[config.mk]
export PLATFORM = ihp-sg13g2
export DESIGN_NAME = umicro_sequencer
export DESIGN_NICKNAME = d
export VERILOG_FILES = /design/src/rtl/umicro_sequencer.sv
export SDC_FILE = /design/constraint.sdc
export NUM_CORES = 1
export LEC_CHECK = 0
export BUFFER_PORTS_ARGS = -buffer_cell sg13g2_buf_2
export CAP_MARGIN = 20
export CORE_ASPECT_RATIO = 1.1
export CORE_MARGIN = 20
export CORE_UTILIZATION = 40
export CTS_CLUSTER_DIAMETER = 30
export DETAILED_ROUTE_END_ITERATION = 8
export PLACE_DENSITY = 0.67
export SLEW_MARGIN = 20
export SYNTH_ARGS = -nofsm -noshare
export SYNTH_HDL_FRONTEND = slang
export SYNTH_SLANG_ARGS = --single-unit
export TNS_END_PERCENT = 10
[constraint.sdc]
create_clock -name uMicroSeq_CLOCK_50 -period 3.1 [get_ports uMicroSeq_CLOCK_50]
set_input_delay 0.155 -clock uMicroSeq_CLOCK_50 [delete_from_list [all_inputs] [get_ports uMicroSeq_CLOCK_50]]
set_output_delay 0.155 -clock uMicroSeq_CLOCK_50 [all_outputs]
set_load 0.05 [all_outputs]
[src/rtl/umicro_sequencer.sv]
// umicro_sequencer: ARC control-store sequencer with CSAR/MIR, COND branching,
// decode dispatch and a memory-wait handshake.
module umicro_sequencer #(
    parameter int DATAWIDTH_MIR = 41,
    parameter int DATAWIDTH_CS_ADDR = 11,
    parameter int DATAWIDTH_REG_SEL = 6,
    parameter int DATAWIDTH_ALU_SEL = 4
) (
    input  logic                         uMicroSeq_CLOCK_50,
    input  logic                         uMICROSEQ_RESET_InHigh,
    output logic [DATAWIDTH_CS_ADDR-1:0] uMicroSeq_CS_Addr_Out,
    input  logic [DATAWIDTH_MIR-1:0]     uMicroSeq_CS_Data_In,
    input  logic                         uMicroSeq_Negative_InLow,
    input  logic                         uMicroSeq_Zero_InLow,
    input  logic                         uMicroSeq_Overflow_InLow,
    input  logic                         uMicroSeq_Carry_InLow,
    input  logic [7:0]                   uMicroSeq_op_In,
    input  logic                         uMicroSeq_IR13_In,
    input  logic                         uMicroSeq_Mem_Ready_In,
    output logic [DATAWIDTH_REG_SEL-1:0] uMicroSeq_A_MUX_MIR_Bus,
    output logic [DATAWIDTH_REG_SEL-1:0] uMicroSeq_B_MUX_MIR_Bus,
    output logic [DATAWIDTH_REG_SEL-1:0] uMicroSeq_C_MUX_MIR_Bus,
    output logic                         uMicroSeq_A_Select_MUX_MIR,
    output logic                         uMicroSeq_B_Select_MUX_MIR,
    output logic                         uMicroSeq_C_Select_MUX_MIR,
    output logic [DATAWIDTH_ALU_SEL-1:0] uMicroSeq_ALUSelection_Out,
    output logic                         uMicroSeq_RD_Out,
    output logic                         uMicroSeq_WR_Out,
    output logic                         uMicroSeq_C_Write_Enable_Out,
    output logic                         uMicroSeq_Set_Codes_Out
);
    typedef enum logic [1:0] {LOAD, EXEC, WAIT} state_t;
    state_t state_q, state_d;
    logic [DATAWIDTH_CS_ADDR-1:0] csar_q, csar_d, next_addr;
    logic [DATAWIDTH_MIR-1:0] mir_q, mir_d;
    logic mir_rd, mir_wr, mem_op, done, taken;
    logic [2:0] cond;
    logic [7:0] cond_hit;

    assign uMicroSeq_A_MUX_MIR_Bus    = mir_q[40:35];
    assign uMicroSeq_A_Select_MUX_MIR = mir_q[34];
    assign uMicroSeq_B_MUX_MIR_Bus    = mir_q[33:28];
    assign uMicroSeq_B_Select_MUX_MIR = mir_q[27];
    assign uMicroSeq_C_MUX_MIR_Bus    = mir_q[26:21];
    assign uMicroSeq_C_Select_MUX_MIR = mir_q[20];
    assign uMicroSeq_ALUSelection_Out = mir_q[17:14];
    assign uMicroSeq_CS_Addr_Out      = csar_q;
    assign mir_rd = mir_q[19];
    assign mir_wr = mir_q[18];
    assign cond   = mir_q[13:11];
    assign mem_op = mir_rd | mir_wr;
    // Bit i is the branch condition for COND=i; flags arrive active-low.
    assign cond_hit = {2'b11, uMicroSeq_IR13_In, ~uMicroSeq_Carry_InLow, ~uMicroSeq_Overflow_InLow,
                       ~uMicroSeq_Zero_InLow, ~uMicroSeq_Negative_InLow, 1'b0};
    assign taken = cond_hit[cond];
    assign next_addr = (cond == 3'd7) ? {1'b1, uMicroSeq_op_In, 2'b00}
                     : taken ? mir_q[10:0] : csar_q + 1'b1;
    // Illegal RD+WR microwords are treated as reads only.
    assign uMicroSeq_RD_Out = (state_q != LOAD) & mir_rd;
    assign uMicroSeq_WR_Out = (state_q != LOAD) & mir_wr & ~mir_rd;
    assign uMicroSeq_C_Write_Enable_Out = done & ~uMICROSEQ_RESET_InHigh & (|mir_q[26:21]);
    assign uMicroSeq_Set_Codes_Out = done & ~uMICROSEQ_RESET_InHigh & (mir_q[17:14] < 4'd4);

    always_comb begin
        state_d = state_q;
        mir_d = mir_q;
        done = 1'b0;
        case (state_q)
            LOAD: begin
                mir_d = uMicroSeq_CS_Data_In;
                state_d = EXEC;
            end
            EXEC: begin
                done = ~mem_op;
                state_d = mem_op ? WAIT : LOAD;
            end
            WAIT: begin
                done = uMicroSeq_Mem_Ready_In;
                state_d = uMicroSeq_Mem_Ready_In ? LOAD : WAIT;
            end
            default: state_d = LOAD;
        endcase
        csar_d = done ? next_addr : csar_q;
    end

    always_ff @(posedge uMicroSeq_CLOCK_50) begin
        if (uMICROSEQ_RESET_InHigh) begin
            state_q <= LOAD;
            csar_q <= '0;
            mir_q <= '0;
        end else begin
            state_q <= state_d;
            csar_q <= csar_d;
            mir_q <= mir_d;
        end
    end
endmodule

==> metrics.md, run 1 <==
| Metric | Value |
|---|---|
| Synthesis warning total | `1` |
| Syn Std Cell Area | `5150 um2` |
| Clock tree sinks | `54` |
| Std-Cell Rows | `30` |
| Transition at the pin with the smallest max-transition slack | `0.455 ns` |
| Clk root buf | `buf_4` |
| Worst slew slack as a fraction of its limit | `0.818` |
| Endpoints failing hold | `0` |
| Sort of element at the start of the critical path | `flip-flop` |
| Critical setup path kind | `flip-flop to output pin` |
| Power density over the cells | `244 nW/um2` |
| Min Hold Slack | `0.0923 ns` |
| Most Frequent Cell on Critical Path | `buf_1` |
| Maximum number of pins on one net before global-route repair | `9` |
| RR Startpoint | `state_q[1]` |
| Synth area leader | `dfrbpq_1` |
| Post-detailed-route count of antenna-violating nets | `0` |
| Number of optimization iterations in the first detailed-route pass | `4` |
| Setup repair after global routing missed its margin | `false` |
| Lkg Pwr | `383 nW` |
| Effective utilization at floorplan | `0.422` |
| Achievable clock frequency | `745 MHz` |
| Violation count after the first detailed-routing iteration | `156` |
| Remaining Overflow, GRT | `0` |
| Worst-Skew Late Latency | `0.23 ns` |
| Cts repair resizes | `0` |
| GR Util Metal4 | `0` |
| Most common cell after layout, fill and taps aside | `buf_2` |
| Destination of the worst register-to-register timing path | `uMicroSeq_CS_Addr_Out[5]` |
| GRT busiest layer | `Metal2` |
| Finish-stage setup viols | `0` |
| Cell depth of the worst min-delay path | `3` |
| Metal3 track demand over resource in global routing | `0.107` |
| Antenna cell count | `0` |
| Vias in the first global route | `2,692` |
| Share of final-layout standard cells stronger than drive strength 1 | `0.226` |
| # Post-CTS Setup Buffers | `0` |
| Filler Cells Inserted | `739` |
| Synth Instances | `335` |
| Top library cells by usage in the layout, fill and taps aside | `buf_2 (96), nand2_1 (92), dfrbpq_1 (54), tiehi (54), a21oi_1 (50)` |
| Final wirelength | `11.2 mm` |
| Final slew viol count | `0` |
| R2R depth | `8` |
| Data arrival time of the critical path | `1.19 ns` |
| Destination of the worst hold path | `mir_q[8]` |
| GR Metal2 Demand/Resource | `0.164` |
| Maximum number of buffers from clock root to sink | `2` |
| Minimum setup slack among reg-to-reg paths | `1.79 ns` |
| Wire length of the first global-routing pass | `17.6 mm` |
| Critical path endpoint category | `output pin` |
| Delay of the slowest cell on the worst path | `0.21 ns` |
| Die Outline Area | `23,500 um2` |
| Hold WC Path Type | `input pin to flip-flop` |
| Post-route fraction of the period consumed by the critical path | `0.433` |
| Max rail drop VDD | `1660 uV` |
| Final layout net count | `534` |
| Critical path data required time | `2.94 ns` |
| Post-layout minimum cycle time | `1.34 ns` |
| Post-CTS Hold Fix Bufs | `0` |
| TritonCTS clock tree | `built` |
| Ordered list of cells on the worst path | `nor2_1 -> buf_1 -> buf_1 -> nor3_1 -> buf_2` |
| Weighted congestion at the end of routability-driven global placement | `0.558` |
| Share of synthesized area occupied by flip-flops and latches | `0.514` |
| Total Neg Setup Slack | `0 ns` |
| Slowest cell on crit path | `buf_1` |
| Number of max-fanout violations in the final report | `0` |
| Total Metal4 wirelength after detailed routing | `229 um` |
| Result of the run | `finished clean` |
| Inserted Clock Buffers | `9` |
| Flop and latch count out of synthesis | `54` |
| WL Metal2 | `5.80 mm` |
| Startpoint of the worst hold path | `uMicroSeq_CS_Data_In[8]` |
| Top fanout value on the critical path | `7` |
| Depth of the CTS H-tree | `3` |
| Horiz. Die Dim | `148 um` |
| Cell types with the largest area share after synthesis | `dfrbpq_1 (51%), nand2_1 (13%), a21oi_1 (8.8%)` |
| Total DRC errors in the routed layout | `0` |
| WL/cell | `23.4 um` |
| Metal3 WL | `5.13 mm` |
| Relative area change from synthesis to final layout | `24.2%` |
| Post-Route Skew | `0.00294 ns` |
| Area share of the leading cell type in the synthesized netlist | `0.514` |
| Vias per cell | `5.32` |
| HPWL reported at the end of detailed placement | `9.11 mm` |
| Number of maximum-capacitance constraint violations | `0` |
| Placeable Area | `12,200 um2` |
| Post-CTS clock slew at the launch and capture registers of the worst setup and hold paths | `0.05 ns` |
| Chip height | `159 um` |
| Vias | `2,536` |
| Distinct cell type count of the synthesized netlist | `31` |
| Initial antenna violation count | `0` |
| Count of buffers from port buffering | `96` |
| Number of tap cells added at floorplan | `0` |
| Global-route usage over all layers | `0.0661` |
| I/O pin count | `97` |
| Average cell area after synthesis | `15.4 um2` |
flip-flops by register name, summed over array words and instances, names as in the netlist:
name and cells:
uMicroSeq_CS_Addr_Out 11, state_q 2, mir_q 41
report_power, final:
group | internal (mW) | switching [mW]
Sequential | 1.01 | 0.0264
Combinational | 0.0947 | 0.172
Clock | 0.109 | 0.150
cell families (layout without fill, tap and decap cells):
group | Yosys count | in the layout | synth area share
xor gates and xnor gates | 8 | 8 | 0.0226
muxes | 7 | 7 | 0.0247
other | 1 | 54 | 0.00141
and+or+nand+nor | 145 | 145 | 0.232
DFF | 54 | 54 | 0.514
buffers and inverters | 51 | 140 | 0.0730
AOI/OAI and AO/OA | 69 | 69 | 0.133
worst max-delay path, delay by kind of cell, from the launching register on:
family,cells,cell delay [ns]
and+or+nand+nor,2,0.24
DFF,1,0.20
buffers and inverters,3,0.52
stage by stage:
stage	total power, mW	setup slack, ns	util	cell area [um2]	instances
finish	1.56	1.76	0.524	6390	477
global route	1.62	1.61	0.524	6390	477
CTS	1.57	1.73	0.524	6390	477
detailed placement	1.31	1.81	0.512	6250	466
global placement	1.31	1.85	0.512	6250	466
floorplan	1.23	1.71	-	5530	388
routing by layer:
metal,up-vias,part of all wire
Metal1,1367,-
Metal2,1130,0.52
Metal3,39,0.46
Metal4,0,0.021
Metal5,-,0
synthesized netlist by cell type:
library cell / count
nor2_1: 9
tiehi: 1
a221oi_1: 5
nand3_1: 8
and4_1: 2
and2_1: 2
a21oi_2: 1
nand2b_1: 9
buf_8: 1
a21o_1: 6
buf_4: 1
nor4_1: 2
or2_1: 1
o21ai_1: 6
nand3b_1: 4
mux2_1: 7
buf_1: 39
or3_1: 3
dfrbpq_1: 54
nor2_2: 1
xor2_1: 4
nor3_2: 1
nand4_1: 3
a21oi_1: 50
a22oi_1: 1
xnor2_1: 4
nor3_1: 4
or4_1: 1
nand2_1: 92
nor2b_1: 3
inv_1: 10
area by class of cell:
cell class              instances  area [um2]  area share
multi-input cells             229        2120       0.331
flip-flops and latches         54        2650       0.414
inverters                      10        54.4     0.00852
repair buffers                119        1040       0.162
tie cells                      54         392      0.0613
clock buffers                   9         131      0.0204
clock inverters                 2        10.9     0.00170
worst max path at each step:
stage / slack, ns / start / end
after floorplan: 1.71 / state_q[1] / uMicroSeq_Set_Codes_Out
after global placement: 1.85 / state_q[1] / uMicroSeq_CS_Addr_Out[5]
after detailed placement: 1.81 / state_q[0] / uMicroSeq_CS_Addr_Out[5]
after CTS: 1.73 / state_q[0] / uMicroSeq_WR_Out
after global routing: 1.61 / state_q[0] / uMicroSeq_WR_Out
final: 1.76 / state_q[0] / uMicroSeq_WR_Out
Power figures use the tool's default switching activity.
==> run 2: changes to the inputs <==
--- a/config.mk
+++ b/config.mk
@@ -12,7 +12,7 @@
 export CORE_UTILIZATION = 40
 export CTS_CLUSTER_DIAMETER = 30
 export DETAILED_ROUTE_END_ITERATION = 8
-export PLACE_DENSITY = 0.67
+export PLACE_DENSITY = 0.7
 export SLEW_MARGIN = 20
 export SYNTH_ARGS = -nofsm -noshare
 export SYNTH_HDL_FRONTEND = slang
==> constraint.sdc (replaced) <==
create_clock -name uMicroSeq_CLOCK_50 -period 1.1 [get_ports uMicroSeq_CLOCK_50]
set_input_delay 0.055 -clock uMicroSeq_CLOCK_50 [delete_from_list [all_inputs] [get_ports uMicroSeq_CLOCK_50]]
set_output_delay 0.055 -clock uMicroSeq_CLOCK_50 [all_outputs]
set_load 0.05 [all_outputs]
==> run 2 against run 1 <==
Wire length up 8.7%. Worst setup slack lost 1.8 ns. The flow now finishes with violations (setup timing). Non-clock buffer count grew 77. Largest cell class unchanged. Cell count up 16%. Clock power rose to 2.8 times the previous value. Power grew to 3.0 times the previous value. Global-route usage increased by 0.33 points. Combinational power grew to 3.7 times the previous value. Count of clock-buffer cells in the layout unchanged. Sequential power rose to 2.8 times the previous value. First-iteration DRC count fell by 12%.
==> metrics.md, run 2 (synthesized netlist as in run 1, its figures left out) <==
| Metric | Value |
|---|---|
| Number of max-fanout violations in the final report | `0 (unchanged)` |
| Wire length of the first global-routing pass | `18.5 mm (+5.6%)` |
| Cell area reported after detailed placement | `6550 um2 (+4.9%)` |
| Filler Cells Inserted | `644 (-13%)` |
| Number of tap cells added at floorplan | `0 (unchanged)` |
| Antenna cell count | `0 (unchanged)` |
| Inserted Clock Buffers | `9 (unchanged)` |
| Transition at the pin with the smallest max-transition slack | `0.211 ns (-0.244 ns)` |
| Tot Pwr | `4.61 mW (+200%)` |
| Global-route usage over all layers | `0.0694 (+0.00330)` |
| Violations in the final reports | `setup timing` |
| Remaining Overflow, GRT | `0 (unchanged)` |
| Max rail drop VDD | `7180 uV (+330%)` |
| RR Startpoint | `state_q[1]` |
| Worst-Skew Late Latency | `0.23 ns (about the same)` |
| Final slew viol count | `0 (unchanged)` |
| WL Metal2 | `6.53 mm (+13%)` |
| Lkg Pwr | `341 nW (-11%)` |
| Post-route fraction of the period consumed by the critical path | `1.00` |
| Vias in the first global route | `2,927 (+8.7%)` |
| Worst Setup SP | `state_q[1]` |
| WL/cell | `21.9 um (-6.4%)` |
| Horiz. Die Dim | `148 um (unchanged)` |
| Number of placed instances, taps included | `490 (+5.2%)` |
| Chip height | `159 um (unchanged)` |
| Final wirelength | `12.1 mm (+8.7%)` |
| Critical path endpoint category | `flip-flop` |
| Final layout net count | `611 (+14%)` |
| Data arrival time of the critical path | `1.22 ns (+0.03 ns)` |
| Die Outline Area | `23,500 um2 (unchanged)` |
| Number of maximum-capacitance constraint violations | `0 (unchanged)` |
| Top fanout value on the critical path | `6 (-1)` |
| Achievable clock frequency | `905 MHz` |
| Number of optimization iterations in the first detailed-route pass | `4 (unchanged)` |
| Endpoints failing hold | `0 (unchanged)` |
| Clk root buf | `buf_4` |
| Min Hold Slack | `0.0197 ns (-0.0726 ns)` |
| Sort of element at the start of the critical path | `flip-flop` |
| Effective utilization at floorplan | `0.422 (unchanged)` |
| Share of final-layout standard cells stronger than drive strength 1 | `0.249 (+0.0227)` |
| Final setup margin | `-0.00458 ns (-1.76 ns)` |
| Depth of the CTS H-tree | `3 (unchanged)` |
| Placeable Area | `12,200 um2 (unchanged)` |
| Setup repair after global routing missed its margin | `true` |
| Post-detailed-route count of antenna-violating nets | `0 (unchanged)` |
| Vias | `2,796 (+10%)` |
| Final instance count without filler cells | `554 (+16%)` |
| Worst slew slack as a fraction of its limit | `0.916 (+0.0974)` |
| Maximum number of buffers from clock root to sink | `2 (unchanged)` |
| Hold WC Path Type | `input pin to flip-flop` |
| Vias per cell | `5.05 (-5.1%)` |
| Relative area change from synthesis to final layout | `46.5%` |
| Metal3 WL | `5.28 mm (+3.1%)` |
| Std-Cell Rows | `30 (unchanged)` |
| Post-Route Skew | `0.00467 ns (+0.00173 ns)` |
| Finish-stage setup viols | `1 (+1)` |
| HPWL reported at the end of detailed placement | `9.33 mm (+2.4%)` |
| Total DRC errors in the routed layout | `0 (unchanged)` |
| Critical setup path kind | `flip-flop to flip-flop` |
| Post-CTS clock slew at the launch and capture registers of the worst setup and hold paths | `0.05 ns (about the same)` |
| Startpoint of the worst hold path | `uMicroSeq_CS_Data_In[0]` |
| Max reg flops | `41 (unchanged)` |
| Register ranked first by flip-flop count | `mir_q` |
| Placement-stage worst setup slack | `-0.0541 ns (-1.87 ns)` |
| Violation count after the first detailed-routing iteration | `138 (-12%)` |
| Final instance area | `7540 um2 (+18%)` |
| Post-layout minimum cycle time | `1.10 ns` |
| Most common cell after layout, fill and taps aside | `buf_2` |
| I/O pin count | `97 (unchanged)` |
| Weighted congestion at the end of routability-driven global placement | `0.546 (-2.2%)` |
| Critical path data required time | `1.22 ns (-1.72 ns)` |
| Power density over the cells | `612 nW/um2 (+150%)` |
| Top library cells by usage in the layout, fill and taps aside | `buf_2 (101), nand2_1 (92), tiehi (54)` |
| Total Metal4 wirelength after detailed routing | `318 um (+39%)` |
| Result of the run | `complete, but fails checks` |
| Count of buffers from port buffering | `96 (unchanged)` |
| Maximum number of pins on one net before global-route repair | `9 (unchanged)` |
| Initial antenna violation count | `0 (unchanged)` |
| TritonCTS clock tree | `built` |
| Clock tree sinks | `54 (unchanged)` |
[run 2: final timing paths]
kind	to	slack, ns	depth (start not counted)
setup / recovery	uMicroSeq_CS_Addr_Out[2]	-0.005	7
hold / removal	mir_q[0]	0.02	3
setup reg to reg	uMicroSeq_CS_Addr_Out[2]	-0.005	7
hold reg to reg	mir_q[27]	0.30	2
[run 2: stage by stage]
step / setup TNS (ns) / util
3_3_place_gp: 0 / 0.537
2_1_floorplan: -0.473 / -
6_report: -0.00458 / 0.618
5_1_grt: -0.374 / 0.618
3_5_place_dp: -0.242 / 0.537
4_1_cts: -0.0242 / 0.607
[run 2: power breakdown]
| group | total, mW | switching [mW] | internal [mW] |
|---|---|---|---|
| registers | 2.91 | 0.0659 | 2.84 |
| logic | 0.979 | 0.536 | 0.443 |
| clock network | 0.726 | 0.418 | 0.308 |
| total | 4.61 | 1.02 | 3.59 |
[run 2: critical path, stage by stage (launching register included)]
cell	delay, ns
dfrbpq_2	0.21
nor2b_2	0.12
a22oi_1	0.10
buf_2	0.13
buf_2	0.12
nand3b_1	0.14
a21oi_2	0.10
a21o_1	0.09
[run 2: area by class of cell]
class                      count  area (um2)  area share
clock buffer                   9         131      0.0173
clock inverter                 2        10.9     0.00144
inverter                      10        54.4     0.00722
multi-input combinational    229        2170       0.288
sequential                    54        2650       0.352
tie                           54         392      0.0520
timing repair buffer         196        2120       0.282
[run 2: routing by layer]
layer | up-vias | GRT usage | part of all wire
Metal1 | 1526 | - | -
Metal2 | 1219 | 0.180 | 0.54
Metal3 | 51 | 0.106 | 0.44
Metal4 | 0 | 0 | 0.026
Metal5 | - | 0 | 0
[run 2: what timing repair did]
item	CTS	global route
setup endpoints to repair	10	14
setup buffers	3	10
pin swaps	2	10
hold endpoints to repair	39	1
hold buffers	39	1
gates resized for setup	16	8
==> run 3: changes to the inputs <==
--- a/config.mk
+++ b/config.mk
@@ -10,9 +10,9 @@
 export CORE_ASPECT_RATIO = 1.1
 export CORE_MARGIN = 20
 export CORE_UTILIZATION = 40
-export CTS_CLUSTER_DIAMETER = 30
 export DETAILED_ROUTE_END_ITERATION = 8
-export PLACE_DENSITY = 0.7
+export HOLD_SLACK_MARGIN = 0.15
+export PLACE_DENSITY = 0.67
 export SLEW_MARGIN = 20
 export SYNTH_ARGS = -nofsm -noshare
 export SYNTH_HDL_FRONTEND = slang
==> constraint.sdc (replaced) <==
create_clock -name uMicroSeq_CLOCK_50 -period 1.3 [get_ports uMicroSeq_CLOCK_50]
set_input_delay 0.065 -clock uMicroSeq_CLOCK_50 [delete_from_list [all_inputs] [get_ports uMicroSeq_CLOCK_50]]
set_output_delay 0.065 -clock uMicroSeq_CLOCK_50 [all_outputs]
set_load 0.05 [all_outputs]
==> run 3 against run 2 <==
The flow now finishes without violations. Worst hold slack better by 0.28 ns. Global-route usage up 0.36 points. Cell count fell by 1.8%. Sequential power fell by 15%. Fmax is 9.7% lower. Register-to-register slack gained 0.08 ns. Combinational power is 21% lower. Cell area fell by 1.7%. Non-clock buffer count is 10 lower. Critical path type unchanged. Critical path depth fell by 2. Largest power group unchanged. Core utilization decreased by 1.0 points.
==> metrics.md, run 3 (synthesized netlist as in run 1, its figures left out) <==
| Metric | Value |
|---|---|
| Final slew viol count | `0 (unchanged)` |
| Setup repair after global routing missed its margin | `false` |
| Wire length of the first global-routing pass | `19.2 mm (+3.3%)` |
| Post-route fraction of the period consumed by the critical path | `0.941 (-0.0630)` |
| Antenna cell count | `0 (unchanged)` |
| Final layout net count | `601 (-1.6%)` |
| Sort of element at the start of the critical path | `flip-flop` |
| Effective utilization at floorplan | `0.422 (unchanged)` |
| Vias | `2,802 (+0.21%)` |
| Delay of the slowest cell on the worst path | `0.28 ns (+0.07 ns)` |
| Global-route usage over all layers | `0.0730 (+0.00356)` |
| Placement-stage worst setup slack | `0.104 ns (+0.158 ns)` |
| Violation count after the first detailed-routing iteration | `182 (+32%)` |
| Power density over the cells | `520 nW/um2 (-15%)` |
| Top library cells by usage in the layout, fill and taps aside | `buf_2 (96), nand2_1 (92), dlygate4sd3_1 (55)` |
| Critical path data required time | `1.40 ns (+0.18 ns)` |
| Vias in the first global route | `2,833 (-3.2%)` |
| RR Startpoint | `uMicroSeq_CS_Addr_Out[2]` |
| Lkg Pwr | `345 nW (+0.97%)` |
| Destination of the worst hold path | `mir_q[6]` |
| Multi-input logic area | `2120 um2 (-2.2%)` |
| Clock tree sinks | `54 (unchanged)` |
| Result of the run | `finished clean` |
| Flip-flop and latch area | `2650 um2 (-0.34%)` |
| Initial antenna violation count | `0 (unchanged)` |
| Total DRC errors in the routed layout | `0 (unchanged)` |
| Number of optimization iterations in the first detailed-route pass | `4 (unchanged)` |
| Weighted congestion at the end of routability-driven global placement | `0.553 (+1.2%)` |
| Critical path endpoint category | `flip-flop` |
| Ordered list of cells on the worst path | `and4_1 -> nand4_1 -> xor2_1 -> mux2_1 -> a221oi_1` |
| Post-detailed-route count of antenna-violating nets | `0 (unchanged)` |
| Remaining Overflow, GRT | `0 (unchanged)` |
| Clk root buf | `buf_4` |
| Post-Route Skew | `0.00483 ns (+0.000160 ns)` |
| CP Depth | `5 (-2)` |
| HPWL reported at the end of detailed placement | `9.14 mm (-2.0%)` |
| Final setup margin | `0.0765 ns (+0.0811 ns)` |
| Horiz. Die Dim | `148 um (unchanged)` |
| Hold WC Path Type | `flip-flop to flip-flop` |
| Inserted Clock Buffers | `9 (unchanged)` |
| Minimum setup slack among reg-to-reg paths | `0.08 ns (+0.08 ns)` |
| Destination of the worst register-to-register timing path | `uMicroSeq_CS_Addr_Out[7]` |
| Critical setup path kind | `flip-flop to flip-flop` |
| Maximum number of pins on one net before global-route repair | `9 (unchanged)` |
| Max reg flops | `41 (unchanged)` |
| Number of max-fanout violations in the final report | `0 (unchanged)` |
| R2R depth | `5 (-2)` |
| Final design utilization | `0.608 (-0.0103)` |
| Top fanout value on the critical path | `7 (+1)` |
| Post-layout minimum cycle time | `1.22 ns (+0.119 ns)` |
| Maximum number of buffers from clock root to sink | `2 (unchanged)` |
| Post-CTS clock slew at the launch and capture registers of the worst setup and hold paths | `0.05 ns (about the same)` |
| Tot Pwr | `3.86 mW (-16%)` |
| Critical path's top delay family | `simple AND/OR/NAND/NOR gates` |
| Final wirelength | `12.3 mm (+1.6%)` |
| Data arrival time of the critical path | `1.32 ns (+0.10 ns)` |
| Finish-stage setup viols | `0 (-1)` |
| Count of buffers from port buffering | `96 (unchanged)` |
| TritonCTS clock tree | `built` |
| Max rail drop VDD | `6210 uV (-14%)` |
| Startpoint of the worst hold path | `mir_q[6]` |
| Chip height | `159 um (unchanged)` |
| Final instance count without filler cells | `544 (-1.8%)` |
| Depth of the CTS H-tree | `3 (unchanged)` |
| Cell depth of the worst min-delay path | `2 (-1)` |
| Achievable clock frequency | `817 MHz (-9.7%)` |
| Number of maximum-capacitance constraint violations | `0 (unchanged)` |
| Total Neg Setup Slack | `0 ns (+0.00458 ns)` |
| Transition at the pin with the smallest max-transition slack | `0.265 ns (+0.0541 ns)` |
| Slowest cell on crit path | `and4_1` |
| I/O pin count | `97 (unchanged)` |
| Worst-Skew Late Latency | `0.23 ns (about the same)` |
| Most common cell after layout, fill and taps aside | `buf_2` |
| Crit path buffers/inverters | `0 (-2)` |
| Number of tap cells added at floorplan | `0 (unchanged)` |
| Endpoints failing hold | `0 (unchanged)` |
| Placeable Area | `12,200 um2 (unchanged)` |
| Vias per cell | `5.15 (+2.1%)` |
| Std-Cell Rows | `30 (unchanged)` |
| Worst slew slack as a fraction of its limit | `0.894 (-0.0216)` |
| Share of final-layout standard cells stronger than drive strength 1 | `0.208 (-0.0414)` |
| Register ranked first by flip-flop count | `mir_q` |
| Relative area change from synthesis to final layout | `44.0%` |
| Number of placed instances, taps included | `476 (-2.9%)` |
| WL/cell | `22.7 um (+3.4%)` |
| Die Outline Area | `23,500 um2 (unchanged)` |
| Filler Cells Inserted | `657 (+2.0%)` |
-- run 3: changes by cell type in the layout (fill, tap and decap cells not counted), moves of 2 or more --
cell           before  now
buf_2             101   96
buf_1              45   32
a21oi_2             3    1
buf_8               9    1
dfrbpq_1           49   54
nor3_1              2    4
a21oi_1            48   50
dlygate4sd3_1      40   55
nor3_2              3    1
dfrbpq_2            5    0
-- run 3: final cells by class --
type,count,area share
clock buffer,9,0.0176
sequential,54,0.357
tie,54,0.0529
multi-input combinational,229,0.287
timing repair buffer,186,0.277
clock inverter,2,0.00147
inverter,10,0.00734
-- run 3: worst register-to-register path, stage by stage (launching register included) --
cell and delay, ns:
dfrbpq_1 0.23, and4_1 0.28, nand4_1 0.18, xor2_1 0.13, mux2_1 0.13, a221oi_1 0.14
-- run 3: per-layer routing --
layer	vias to the layer above	wire length [um]	track usage
Metal1	1504	-	-
Metal2	1242	6780	0.198
Metal3	56	5240	0.105
Metal4	0	307	0
Metal5	-	0	0
-- run 3: how the worst max path moves through the flow --
stage,from,to,slack [ns]
4_1_cts,uMicroSeq_CS_Addr_Out[2],uMicroSeq_CS_Addr_Out[7],0.08
2_1_floorplan,state_q[1],uMicroSeq_Set_Codes_Out,0.004
5_1_grt,state_q[0],mir_q[11],0.009
3_5_place_dp,uMicroSeq_CS_Addr_Out[2],uMicroSeq_CS_Addr_Out[7],0.10
6_report,uMicroSeq_CS_Addr_Out[2],uMicroSeq_CS_Addr_Out[7],0.08
3_3_place_gp,uMicroSeq_CS_Addr_Out[2],uMicroSeq_CS_Addr_Out[7],0.16
-- run 3: timing repair --
item                                   4_1_cts  5_1_grt
resized for setup                            0        3
setup buffers                                2        0
setup endpoints to repair                    1        1
hold buffers                                55        0
pin swaps                                    1        0
endpoints found under the hold margin       50        0
-- run 3: where the power goes --
group | switching [mW] | internal, mW | total, mW
clock | 0.356 | 0.260 | 0.617
combinational | 0.440 | 0.339 | 0.778
sequential | 0.0615 | 2.40 | 2.46
-- run 3: metrics by stage --
| step | hold WS (ns) | cell area, um2 |
|---|---|---|
| finish | 0.301 | 7410 |
| detailed placement | 0.239 | 6340 |
| floorplan | 0.171 | 5530 |
| CTS | 0.273 | 7400 |
| global placement | 0.236 | 6340 |
| global route | 0.298 | 7410 |
